## src/rtl/pmod_adc_spi_responder_pkg.sv

```systemverilog
// Shared types and constants for the PmodMIC3 ADC emulator.
// The frame layout is four leading zeros followed by a 12-bit sample, MSB first.
package pmod_adc_pkg;

    typedef enum logic [1:0] {ST_IDLE, ST_SHIFT, ST_TAIL} spi_rsp_state_t;

    localparam int FRAME_BITS  = 16;
    localparam int SAMPLE_BITS = 12;
    localparam int LEAD_ZEROS  = 4;

    function automatic logic [FRAME_BITS-1:0] frame_word(input logic [SAMPLE_BITS-1:0] sample);
        return {{LEAD_ZEROS{1'b0}}, sample};
    endfunction

endpackage

```

## src/rtl/pmod_adc_spi_responder_if.sv

```systemverilog
// Valid/ready sample stream feeding the responder's one-entry holding buffer.
interface pmod_adc_spi_responder_if;
    import pmod_adc_pkg::*;

    logic [SAMPLE_BITS-1:0] s_data;
    logic                   s_valid;
    logic                   s_ready;

    modport master (output s_data, output s_valid, input s_ready);
    modport slave  (input s_data, input s_valid, output s_ready);

endinterface

```

## src/rtl/pmod_adc_spi_responder_sync.sv

```systemverilog
// Synchronizer chain plus history flop for one asynchronous pin, with registered edge pulses.
module spi_pin_sync #(
    parameter int SYNC_STAGES = 2
) (
    input  logic clk,
    input  logic rst_n,
    input  logic pin,
    output logic rise,
    output logic fall
);

    logic [SYNC_STAGES-1:0] chain;
    logic                   hist;

    // Chain resets to 0 so a pin already low at reset release never looks like a falling edge.
    always_ff @(posedge clk or negedge rst_n) begin
        if (!rst_n) begin
            chain <= '0;
            hist  <= 1'b0;
            rise  <= 1'b0;
            fall  <= 1'b0;
        end else begin
            chain <= {chain[SYNC_STAGES-2:0], pin};
            hist  <= chain[SYNC_STAGES-1];
            rise  <= chain[SYNC_STAGES-1] & ~hist;
            fall  <= ~chain[SYNC_STAGES-1] & hist;
        end
    end

endmodule

```

## src/rtl/pmod_adc_spi_responder.sv

```systemverilog
// SPI responder emulating the PmodMIC3 ADC: serves {4'b0, sample} MSB first on each CS_N frame,
// shifting on SCLK falling edges, with all SPI pins sampled in the sysclk domain.
module pmod_adc_spi_responder
    import pmod_adc_pkg::*;
#(
    parameter int SYNC_STAGES = 2
) (
    input  logic                      sysclk,
    input  logic                      sysrst_n,
    input  logic                      spi_sclk,
    input  logic                      spi_cs_n,
    output logic                      spi_sdata,
    output logic                      spi_sdata_oe,
    pmod_adc_spi_responder_if.slave   smp,
    output logic                      frame_done,
    output logic                      frame_abort,
    output logic                      underrun
);

    localparam logic [4:0] CNT_FULL = 5'(FRAME_BITS);

    logic sclk_rise, sclk_fall, cs_rise, cs_fall;

    spi_pin_sync #(.SYNC_STAGES(SYNC_STAGES)) u_sync_sclk (
        .clk(sysclk), .rst_n(sysrst_n), .pin(spi_sclk), .rise(sclk_rise), .fall(sclk_fall)
    );

    // CS_N is active-low: its falling edge opens a frame, its rising edge closes it.
    spi_pin_sync #(.SYNC_STAGES(SYNC_STAGES)) u_sync_cs (
        .clk(sysclk), .rst_n(sysrst_n), .pin(spi_cs_n), .rise(cs_rise), .fall(cs_fall)
    );

    spi_rsp_state_t         state_q, state_n;
    logic [FRAME_BITS-1:0]  shreg_q, shreg_n;
    logic [4:0]             rise_cnt_q, rise_cnt_n;
    logic [SAMPLE_BITS-1:0] last_sample_q, last_sample_n;
    logic [SAMPLE_BITS-1:0] hold_data_q;
    logic                   hold_full_q;
    logic                   done_n, abort_n, underrun_n;
    logic                   load, transfer;

    assign load        = (state_q == ST_IDLE) & cs_fall;
    assign smp.s_ready = ~hold_full_q | load;
    assign transfer    = smp.s_valid & smp.s_ready;

    always_comb begin
        state_n       = state_q;
        shreg_n       = shreg_q;
        rise_cnt_n    = rise_cnt_q;
        last_sample_n = last_sample_q;
        done_n        = 1'b0;
        abort_n       = 1'b0;
        underrun_n    = 1'b0;
        case (state_q)
            ST_IDLE: begin
                if (cs_fall) begin
                    state_n    = ST_SHIFT;
                    rise_cnt_n = '0;
                    if (hold_full_q) begin
                        shreg_n       = frame_word(hold_data_q);
                        last_sample_n = hold_data_q;
                    end else begin
                        shreg_n    = frame_word(last_sample_q);
                        underrun_n = 1'b1;
                    end
                end
            end
            ST_SHIFT: begin
                // CS rising takes priority over any SCLK edge seen in the same cycle.
                if (cs_rise) begin
                    state_n = ST_IDLE;
                    done_n  = (rise_cnt_q == CNT_FULL);
                    abort_n = (rise_cnt_q != CNT_FULL);
                end else if (sclk_rise) begin
                    if (rise_cnt_q != CNT_FULL) rise_cnt_n = rise_cnt_q + 5'd1;
                end else if (sclk_fall) begin
                    if (rise_cnt_q == CNT_FULL)  state_n = ST_TAIL;
                    else if (rise_cnt_q != '0)   shreg_n = {shreg_q[FRAME_BITS-2:0], 1'b0};
                end
            end
            ST_TAIL: begin
                if (cs_rise) begin
                    state_n = ST_IDLE;
                    done_n  = 1'b1;
                end
            end
            default: state_n = ST_IDLE;
        endcase
    end

    always_ff @(posedge sysclk or negedge sysrst_n) begin
        if (!sysrst_n) begin
            state_q       <= ST_IDLE;
            shreg_q       <= '0;
            rise_cnt_q    <= '0;
            last_sample_q <= '0;
            hold_full_q   <= 1'b0;
            spi_sdata     <= 1'b0;
            spi_sdata_oe  <= 1'b0;
            frame_done    <= 1'b0;
            frame_abort   <= 1'b0;
            underrun      <= 1'b0;
        end else begin
            state_q       <= state_n;
            shreg_q       <= shreg_n;
            rise_cnt_q    <= rise_cnt_n;
            last_sample_q <= last_sample_n;
            if (transfer)  hold_full_q <= 1'b1;
            else if (load) hold_full_q <= 1'b0;
            spi_sdata     <= (state_n == ST_SHIFT) & shreg_n[FRAME_BITS-1];
            spi_sdata_oe  <= (state_n == ST_SHIFT);
            frame_done    <= done_n;
            frame_abort   <= abort_n;
            underrun      <= underrun_n;
        end
    end

    // The payload is only meaningful while hold_full is set, so it needs no reset.
    always_ff @(posedge sysclk) begin
        if (transfer) hold_data_q <= smp.s_data;
    end

endmodule
```

## src/flat_wrapper.sv

```systemverilog
// flat-port wrapper written by rule: the top's interface ports become plain ports
module pmod_adc_spi_responder_flat import pmod_adc_pkg::*;
#(
    parameter int SYNC_STAGES = 2
)
  (sysclk, sysrst_n, spi_sclk, spi_cs_n, spi_sdata, spi_sdata_oe, frame_done, frame_abort, underrun, smp_s_data, smp_s_valid, smp_s_ready);
  pmod_adc_spi_responder_if smp_i ();
  input  logic sysclk;
  input  logic sysrst_n;
  input  logic spi_sclk;
  input  logic spi_cs_n;
  output logic spi_sdata;
  output logic spi_sdata_oe;
  output logic frame_done;
  output logic frame_abort;
  output logic underrun;
  input wire logic [$bits(smp_i.s_data)-1:0] smp_s_data;
  input wire logic [$bits(smp_i.s_valid)-1:0] smp_s_valid;
  output wire logic [$bits(smp_i.s_ready)-1:0] smp_s_ready;
  assign smp_i.s_data = smp_s_data;
  assign smp_i.s_valid = smp_s_valid;
  assign smp_s_ready = smp_i.s_ready;
  pmod_adc_spi_responder #(.SYNC_STAGES(SYNC_STAGES)) u_core (.sysclk(sysclk), .sysrst_n(sysrst_n), .spi_sclk(spi_sclk), .spi_cs_n(spi_cs_n), .spi_sdata(spi_sdata), .spi_sdata_oe(spi_sdata_oe), .smp(smp_i), .frame_done(frame_done), .frame_abort(frame_abort), .underrun(underrun));
endmodule
```

## config.mk

```make
export PLATFORM = ihp-sg13g2
export DESIGN_NAME = pmod_adc_spi_responder_flat
export DESIGN_NICKNAME = d
export VERILOG_FILES = /design/src/rtl/pmod_adc_spi_responder_pkg.sv /design/src/rtl/pmod_adc_spi_responder_if.sv /design/src/rtl/pmod_adc_spi_responder_sync.sv /design/src/rtl/pmod_adc_spi_responder.sv /design/src/flat_wrapper.sv
export SDC_FILE = /design/constraint.sdc
export NUM_CORES = 1
export LEC_CHECK = 0
export BUFFER_PORTS_ARGS = -buffer_cell sg13g2_buf_2
export CORE_MARGIN = 22
export CORE_UTILIZATION = 55
export DETAILED_ROUTE_END_ITERATION = 16
export PLACE_DENSITY = 0.78
export SLEW_MARGIN = 10
export SYNTH_ARGS = -nofsm -noshare
export SYNTH_HDL_FRONTEND = slang
export SYNTH_SLANG_ARGS = --single-unit
```

## constraint.sdc

```tcl
create_clock -name sysclk -period 1.3 [get_ports sysclk]
set_input_delay 0.13 -clock sysclk [delete_from_list [all_inputs] [get_ports sysclk]]
set_output_delay 0.13 -clock sysclk [all_outputs]
set_load 0.02 [all_outputs]
```

Yosys cells after proc, flatten, opt, wreduce, memory -nomap -nowiden
Index checks and enable logic that the tools add are counted. W data, S select, Z words.

Bits in registers: 63. Bits in latches: 0. Memory bits (writable): 0. Memory bits (read-only): 0. Logic and storage cells: 84. Memories kept: 0.

Add/sub/neg operators: 1. Multipliers: 0. Divide/modulo/power cells: 0. $lt $le $gt $ge: 0. Eq/ne operators: 13. Shift operators: 0. Multiplexer cells: 30. Bitwise logic cells: 13. Reductions and logical operators: 7.

Operators by type and width (count): $mux W16 (6); $pmux W16 S2 (1); $mux W5 (4); $mux W12 (1); $mux W2 (6); $ne A2 B2 Y1 const B (6); $pmux W5 S2 (1); $mux W1 (9); $and A1 B1 Y1 (7); $reduce_and A7 Y1 (1); $pmux W2 S3 (1); $add A5 B1 Y5 const B (1); $eq A5 B5 Y1 const B (1); $ne A5 B5 Y1 const B (1); $not A1 Y1 (5); $reduce_and A5 Y1 (1); $reduce_bool A5 Y1 (1); $eq A2 B1 Y1 const B (2); $ne A2 B1 Y1 const B (2); $reduce_bool A2 Y1 (2); $reduce_and A3 Y1 (1); $eq A2 B2 Y1 const B (1); $logic_not A2 Y1 (1); $pmux W1 S2 (1); $or A1 B1 Y1 (1).

Depth between registers and ports, before layout
Gate-level depths: netlist (run 1).

Word-level depth: 8. Gate-level depth with buffers: 5. Gate-level depth less buffers: 4.

By module
From an unflattened synthesis (run 1), not the netlist that was laid out.

Cell total of the unflattened synthesis: 213. Area total of the unflattened synthesis: 4776.9 µm².

By module, submodules not included: pmod_adc_spi_responder (times used 1, cells each 199, area each 4250.7 µm²); spi_pin_sync (times used 2, cells each 7, area each 263.1 µm²).

Worst setup path after synthesis (run 1)
OpenSTA, ideal clock, no wires.

Path kind: register to register. Start point: register, netlist name u_core.spi_sdata_oe. End point: register u_core.hold_data_q[10]. Setup time: 0.122 ns. Arrival time: 0.943 ns. Slack: 0.235 ns. Stages on the path, launching flop included: 6. Buffers on the path: 1. Clock period less this slack: 1.065 ns. Path through: dfrbpq_1 > nor2_2 > and2_1 > o21ai_1 > buf_4 > mux2_1.

RTL lines: to (signal assigned) (RTL line pmod_adc_spi_responder.sv:120) `if (transfer) hold_data_q <= smp.s_data;`; to (decl) (RTL line pmod_adc_spi_responder.sv:37) `logic [SAMPLE_BITS-1:0] hold_data_q;`.

==> results of run 1 <==
## flip-flops by register name (all words and copies together) (netlist names), 2 cells and up
signal	flops
u_core.u_sync_cs.chain	2
u_core.rise_cnt_q	5
u_core.shreg_q	16
u_core.hold_data_q	12
u_core.u_sync_sclk.chain	2
u_core.last_sample_q	12
## layer usage
metal	share of wire (%)	wire length, um	track usage, %
Metal3	43	2980	8.90
Metal5	0	0	0
Metal2	55	3760	15.0
Metal4	2.3	157	0
## final cells by class
| class | instances | share of cell area, % |
|---|---|---|
| Sequential cell | 62 | 52.8 |
| Inverter | 14 | 1.33 |
| Timing Repair Buffer | 59 | 10.7 |
| Multi-Input combinational cell | 128 | 26.6 |
| Tie cell | 12 | 1.51 |
| Clock inverter | 2 | 0.189 |
| Clock buffer | 17 | 6.82 |
## report_power, final
part	switching, mW	total (mW)	internal, mW
Sequential	0.230	3.55	3.32
Combinational	0.279	0.676	0.396
Clock	0.501	1.43	0.930
## cells by family after synthesis
| logic type | synth area share (%) |
|---|---|
| other | 0.154 |
| AOI/OAI and AO/OA | 8.82 |
| muxes | 13.4 |
| and+or+nand+nor | 10.0 |
| buffers and inverters | 3.34 |
| DFF | 64.2 |
## worst max-delay path by stage
stage,end,start
5_1_grt,smp_s_ready,u_core.spi_sdata_oe
4_1_cts,smp_s_ready,u_core.spi_sdata_oe
2_1_floorplan,u_core.hold_data_q[10],u_core.spi_sdata_oe
3_5_place_dp,u_core.hold_data_q[5],u_core.spi_sdata_oe
3_3_place_gp,u_core.hold_data_q[0],u_core.spi_sdata_oe
6_report,smp_s_ready,u_core.spi_sdata_oe
## stage by stage
step | power [mW] | cells | util, %
2_1_floorplan | 4.00 | 225 | -
3_3_place_gp | 4.18 | 260 | 60.6
3_5_place_dp | 4.22 | 260 | 60.6
4_1_cts | 5.68 | 294 | 68.4
5_1_grt | 5.87 | 294 | 68.4
6_report | 5.65 | 294 | 68.4
## cells in the final DEF, fill, tap and decap left out, drive strengths merged, types with 3 or more instances in the layout
| cell | instances |
|---|---|
| o21ai | 23 |
| nand3 | 3 |
| nor2b | 5 |
| a22oi | 13 |
| nand2 | 17 |
| inv | 16 |
| a21oi | 6 |
| nor2 | 5 |
| nand3b | 3 |
| dlygate4sd3 | 15 |
| mux2 | 35 |
| dfrbpq | 62 |
| tiehi | 12 |
| buf | 61 |
| nand2b | 5 |
| and2 | 3 |
## timing repair
action | CTS | global route
resized for setup | 0 | 2
endpoints found under the setup margin | 0 | 1
endpoints found under the hold margin | 15 | 0
hold buffers | 15 | 0
==> flow_metrics.env, run 1 <==
export IMPL_status="finished, violations left"
export IMPL_failed_checks="fanout limit"
export IMPL_nFillCells=378
export IMPL_dpl_worst_slack_ns=0.197
export IMPL_min_path_type="register to register"
export IMPL_synth_avg_cell_area_um2=22.1
export IMPL_period_needed_ns=1.15
export IMPL_io_buffers=22
export IMPL_seq_area_um2=3040
export IMPL_slowest_delay_ns=0.22
export IMPL_tightestPinTransition_ns=0.236
export IMPL_cp_required_ns=1.17
export IMPL_tns_ns=0
export IMPL_crit_path_end_kind="output pin"
export IMPL_grt_usage_pct=5.77
export IMPL_drive_gt1_share_pct=17.3
export IMPL_path_cells="nor2_2, nand2_2, buf_2, nand2_1, buf_2"
export IMPL_synth_top_area_share_pct=64.2
export IMPL_cts_tree="built"
export IMPL_crit_family="simple AND/OR/NAND/NOR gates"
export IMPL_p_per_area_nw_per_um2=983
export IMPL_antenna_found_initial=0
export IMPL_multi_input_area_um2=1530
export IMPL_maxCapViolCount=0
export IMPL_grt_pass1_vias=1815
export IMPL_ys_warn_count=1
export IMPL_cpMaxStageDelayCell="dfrbpq_1"
export IMPL_min_path_cells=0
export IMPL_synth_common_cells="dfrbpq_1 (62), mux2_1 (35), o21ai_1 (23)"
export IMPL_final_nets=311
export IMPL_fin_crit_sh_pct=88.5
export IMPL_grt_pass1_wl_mm=11.3
export IMPL_hold_worst_slack_ns=0.193
export IMPL_drc=0
export IMPL_wirelength_mm=6.90
export IMPL_grt_max_degree=17
export IMPL_worstSetupPathDepth=5
export IMPL_hp_start="u_core.u_sync_cs.chain[0]"
export IMPL_clkLatencyLatePin_ns=0.34
export IMPL_die_area_um2=18700
export IMPL_postCtsSetupBuffers=0
export IMPL_place_area_um2=5100
export IMPL_crit_type="register to output pin"
export IMPL_vias_per_cell=5.95
export IMPL_core_area_um2=8400
export IMPL_dieHeight_um=137
export IMPL_avgRoutedWirePerCell_um=23.5
export IMPL_rsz0062_at_grt="false"
export IMPL_rows=24
export IMPL_drv_slew=0
export IMPL_slew_headroom_pct=90.6
export IMPL_cp_arrival_ns=1.02
export IMPL_fin_ws_ns=0.149
export IMPL_gp_congestion=0.478
export IMPL_p_leak_nw=208
export IMPL_yosys_area_top_type="dfrbpq_1"
export IMPL_r2r_slack_ns=0.19
export IMPL_die_x_um=137
export IMPL_cts_max_level=4
export IMPL_cts_sinks=62
export IMPL_r2r_start="u_core.spi_sdata_oe"
export IMPL_io_pins=23
export IMPL_mappedNetlistArea_um2=4730
export IMPL_ant_nets=0
export IMPL_startpoint_type="register"
export IMPL_fmax_ghz=0.869
export IMPL_syn2layout_area_growth_pct=21.6
export IMPL_dr_pass1_iters=4
export IMPL_worstHoldEndpoint="u_core.u_sync_cs.chain[1]"
export IMPL_start_util_pct=56.3
export IMPL_ys_ff_latch=62
export IMPL_yosys_top_cells_area="dfrbpq_1 (64%), mux2_1 (13%), o21ai_1 (4.4%), a22oi_1 (3.0%), nand2_1 (2.6%)"
export IMPL_hold_violations=0
export IMPL_n_antenna_cell=0
export IMPL_rr_worst_depth=5
export IMPL_crit_top_cell="buf_2"
export IMPL_dp_hpwl_mm=5.01
export IMPL_drv_fanout=1
export IMPL_peakVddDrop_mv=7.62
export IMPL_setup_violations=0
export IMPL_path_buf_inv=2
export IMPL_tap_cells=0
export IMPL_grt_ovfl_total=0
export IMPL_yosys_cell_count_top_type="dfrbpq_1"
export IMPL_vias=1749
export IMPL_postSynthCellCount=214
export IMPL_clkTransAtPathRegs_ns=0.03
export IMPL_numCtsBuffers=17
export IMPL_ys_flop_type="dfrbpq_1"
export IMPL_root_buffer="buf_4"
export IMPL_first_iter_violations=75
export IMPL_r2r_end="u_core.hold_data_q[1]"
export IMPL_ys_seq_area_share_pct=64.2
export IMPL_fin_skew_ns=0.0131
export IMPL_crit_fanout=5
export IMPL_ys_types=27
export IMPL_final_area_um2=5750
export IMPL_clockBufferDepth=2
No activity file was read; power rests on OpenSTA's default activity.
==> run 2: changes to the inputs <==
==> constraint.sdc (replaced) <==
create_clock -name sysclk -period 1.3 [get_ports sysclk]
set_input_delay 0.39 -clock sysclk [delete_from_list [all_inputs] [get_ports sysclk]]
set_output_delay 0.39 -clock sysclk [all_outputs]
set_load 0.02 [all_outputs]
==> flow_metrics.env, run 2 (synthesis results as in run 1) <==
export IMPL_drv_fanout=1
export IMPL_worstHoldEndpoint="u_core.u_sync_sclk.chain[0]"
export IMPL_drc=0
export IMPL_path_buf_inv=1
export IMPL_vias=1668
export IMPL_final_cell_mix="dfrbpq_1 (60), mux2_1 (35), buf_2 (27)"
export IMPL_r2r_slack_ns=0.09
export IMPL_clockBufferDepth=2
export IMPL_root_buffer="buf_4"
export IMPL_metal4_usage_pct=0.104
export IMPL_slew_headroom_pct=90.8
export IMPL_tns_ns=0
export IMPL_numCtsBuffers=17
export IMPL_grt_busiest_layer="Metal2"
export IMPL_tightestPinTransition_ns=0.232
export IMPL_crit_path_end_kind="output pin"
export IMPL_cts_sinks=62
export IMPL_dieHeight_um=137
export IMPL_io_pins=23
export IMPL_rr_worst_depth=6
export IMPL_cp_required_ns=0.91
export IMPL_final_nets=295
export IMPL_crit_family="simple AND/OR/NAND/NOR gates"
export IMPL_cts_max_level=4
export IMPL_peakVddDrop_mv=8.34
export IMPL_cpMaxStageDelayCell="dfrbpq_1"
export IMPL_dr_pass1_iters=4
export IMPL_failed_checks="fanout limit"
export IMPL_drive_gt1_share_pct=19.8
export IMPL_p_per_area_nw_per_um2=1010
export IMPL_dp_cells=258
export IMPL_fin_skew_ns=0.00383
export IMPL_min_path_type="input port to register"
export IMPL_crit_fanout=4
export IMPL_gp_congestion=0.477
export IMPL_cp_arrival_ns=0.83
export IMPL_top_regs="u_core.shreg_q x16, u_core.hold_data_q x12, u_core.last_sample_q x12"
export IMPL_path_cells="nor2_2, nand2_2, nand2_2, buf_8"
export IMPL_grt_max_degree=17
export IMPL_core_area_um2=8400
export IMPL_n_antenna_cell=0
export IMPL_tap_cells=0
export IMPL_die_x_um=137
export IMPL_grt_pass1_vias=1830
export IMPL_clkLatencyLatePin_ns=0.33
export IMPL_fmax_ghz=0.821
export IMPL_hold_violations=0
export IMPL_rows=24
export IMPL_use_metal3_pct=8.78
export IMPL_start_util_pct=56.3
export IMPL_crit_top_cell="nand2_2"
export IMPL_rsz0062_at_grt="false"
export IMPL_power_total_mw=5.63
export IMPL_fin_crit_sh_pct=93.7
export IMPL_drv_slew=0
export IMPL_wirelength_mm=6.71
export IMPL_metal2_usage_pct=14.5
export IMPL_status="finished, violations left"
export IMPL_antenna_found_initial=0
export IMPL_vias_per_cell=6.00
export IMPL_hold_worst_slack_ns=0.152
export IMPL_io_buffers=22
export IMPL_maxCapViolCount=0
export IMPL_grt_usage_pct=5.67
export IMPL_slowest_delay_ns=0.21
export IMPL_startpoint_type="register"
export IMPL_grt_ovfl_total=0
export IMPL_die_area_um2=18700
export IMPL_setup_violations=0
export IMPL_clkTransAtPathRegs_ns=0.03
export IMPL_r2r_end="u_core.hold_data_q[6]"
export IMPL_min_path_cells=1
export IMPL_final_area_um2=5550
export IMPL_avgRoutedWirePerCell_um=24.1
export IMPL_p_leak_nw=217
export IMPL_place_area_um2=5110
export IMPL_cts_tree="built"
export IMPL_top_register="u_core.shreg_q"
export IMPL_layout_commonest_cell="dfrbpq_1"
export IMPL_largest_reg_flops=16
export IMPL_period_needed_ns=1.22
export IMPL_grt_pass1_wl_mm=11.1
export IMPL_dp_hpwl_mm=4.96
export IMPL_hp_start="spi_sclk"
export IMPL_crit_type="register to output pin"
export IMPL_syn2layout_area_growth_pct=17.4
export IMPL_ant_nets=0
export IMPL_first_iter_violations=91
export IMPL_r2r_start="u_core.state_q[1]"
export IMPL_final_cells=278
-- run 2: cell types whose count changed in the layout (fill, tap and decap cells not counted), sizes merged --
cell	before	now
dlygate4sd3	15	0
buf	61	60
-- run 2: worst max path at each step --
stage               slack, ns                 from  depth (start not counted)                      to
detailed placement       0.11  u_core.spi_sdata_oe                          5   u_core.hold_data_q[8]
finish                   0.08    u_core.state_q[1]                          4             smp_s_ready
floorplan                0.20  u_core.spi_sdata_oe                          4             smp_s_ready
global route             0.01    u_core.state_q[1]                          6   u_core.hold_data_q[1]
CTS                     0.002    u_core.state_q[1]                          4             smp_s_ready
global placement         0.19  u_core.spi_sdata_oe                          5  u_core.hold_data_q[10]
-- run 2: stage by stage --
stage                     util (%)  setup slack, ns
after floorplan                  -            0.202
after global placement        60.8            0.189
after detailed placement      60.8            0.108
after CTS                     65.8          0.00209
after global routing          66.0           0.0145
final                         66.0           0.0815
-- run 2: layout make-up --
class / instances / area (um^2)
Fill cell: 396 / 2850
Timing Repair Buffer: 43 / 410
Clock buffer: 17 / 392
Clock inverter: 2 / 10.9
Inverter: 14 / 76.2
Sequential cell: 62 / 3040
Tie cell: 12 / 87.1
Multi-Input combinational cell: 128 / 1530
-- run 2: per-layer routing --
metal	share of wire (%)	wire length, um
Metal2	56	3780
Metal5	0	0
Metal3	42	2810
Metal4	1.8	119
-- run 2: worst reg2reg max path, stage by stage (launching register included) --
cell,delay [ns]
dfrbpq_1,0.22
nor2_2,0.06
buf_1,0.09
and2_1,0.14
o21ai_1,0.18
buf_2,0.20
mux2_1,0.20
-- run 2: what timing repair did --
action / CTS / global route
setup buffers: 1 / 1
pin swaps: 1 / 0
gates resized for setup: 3 / 3
hold buffers: 0 / 0
setup endpoints to repair: 1 / 8
-- run 2: report_power, final --
group	switching, mW	internal [mW]	total (mW)
clock network	0.492	0.928	1.42
registers	0.232	3.32	3.55
logic	0.270	0.384	0.655
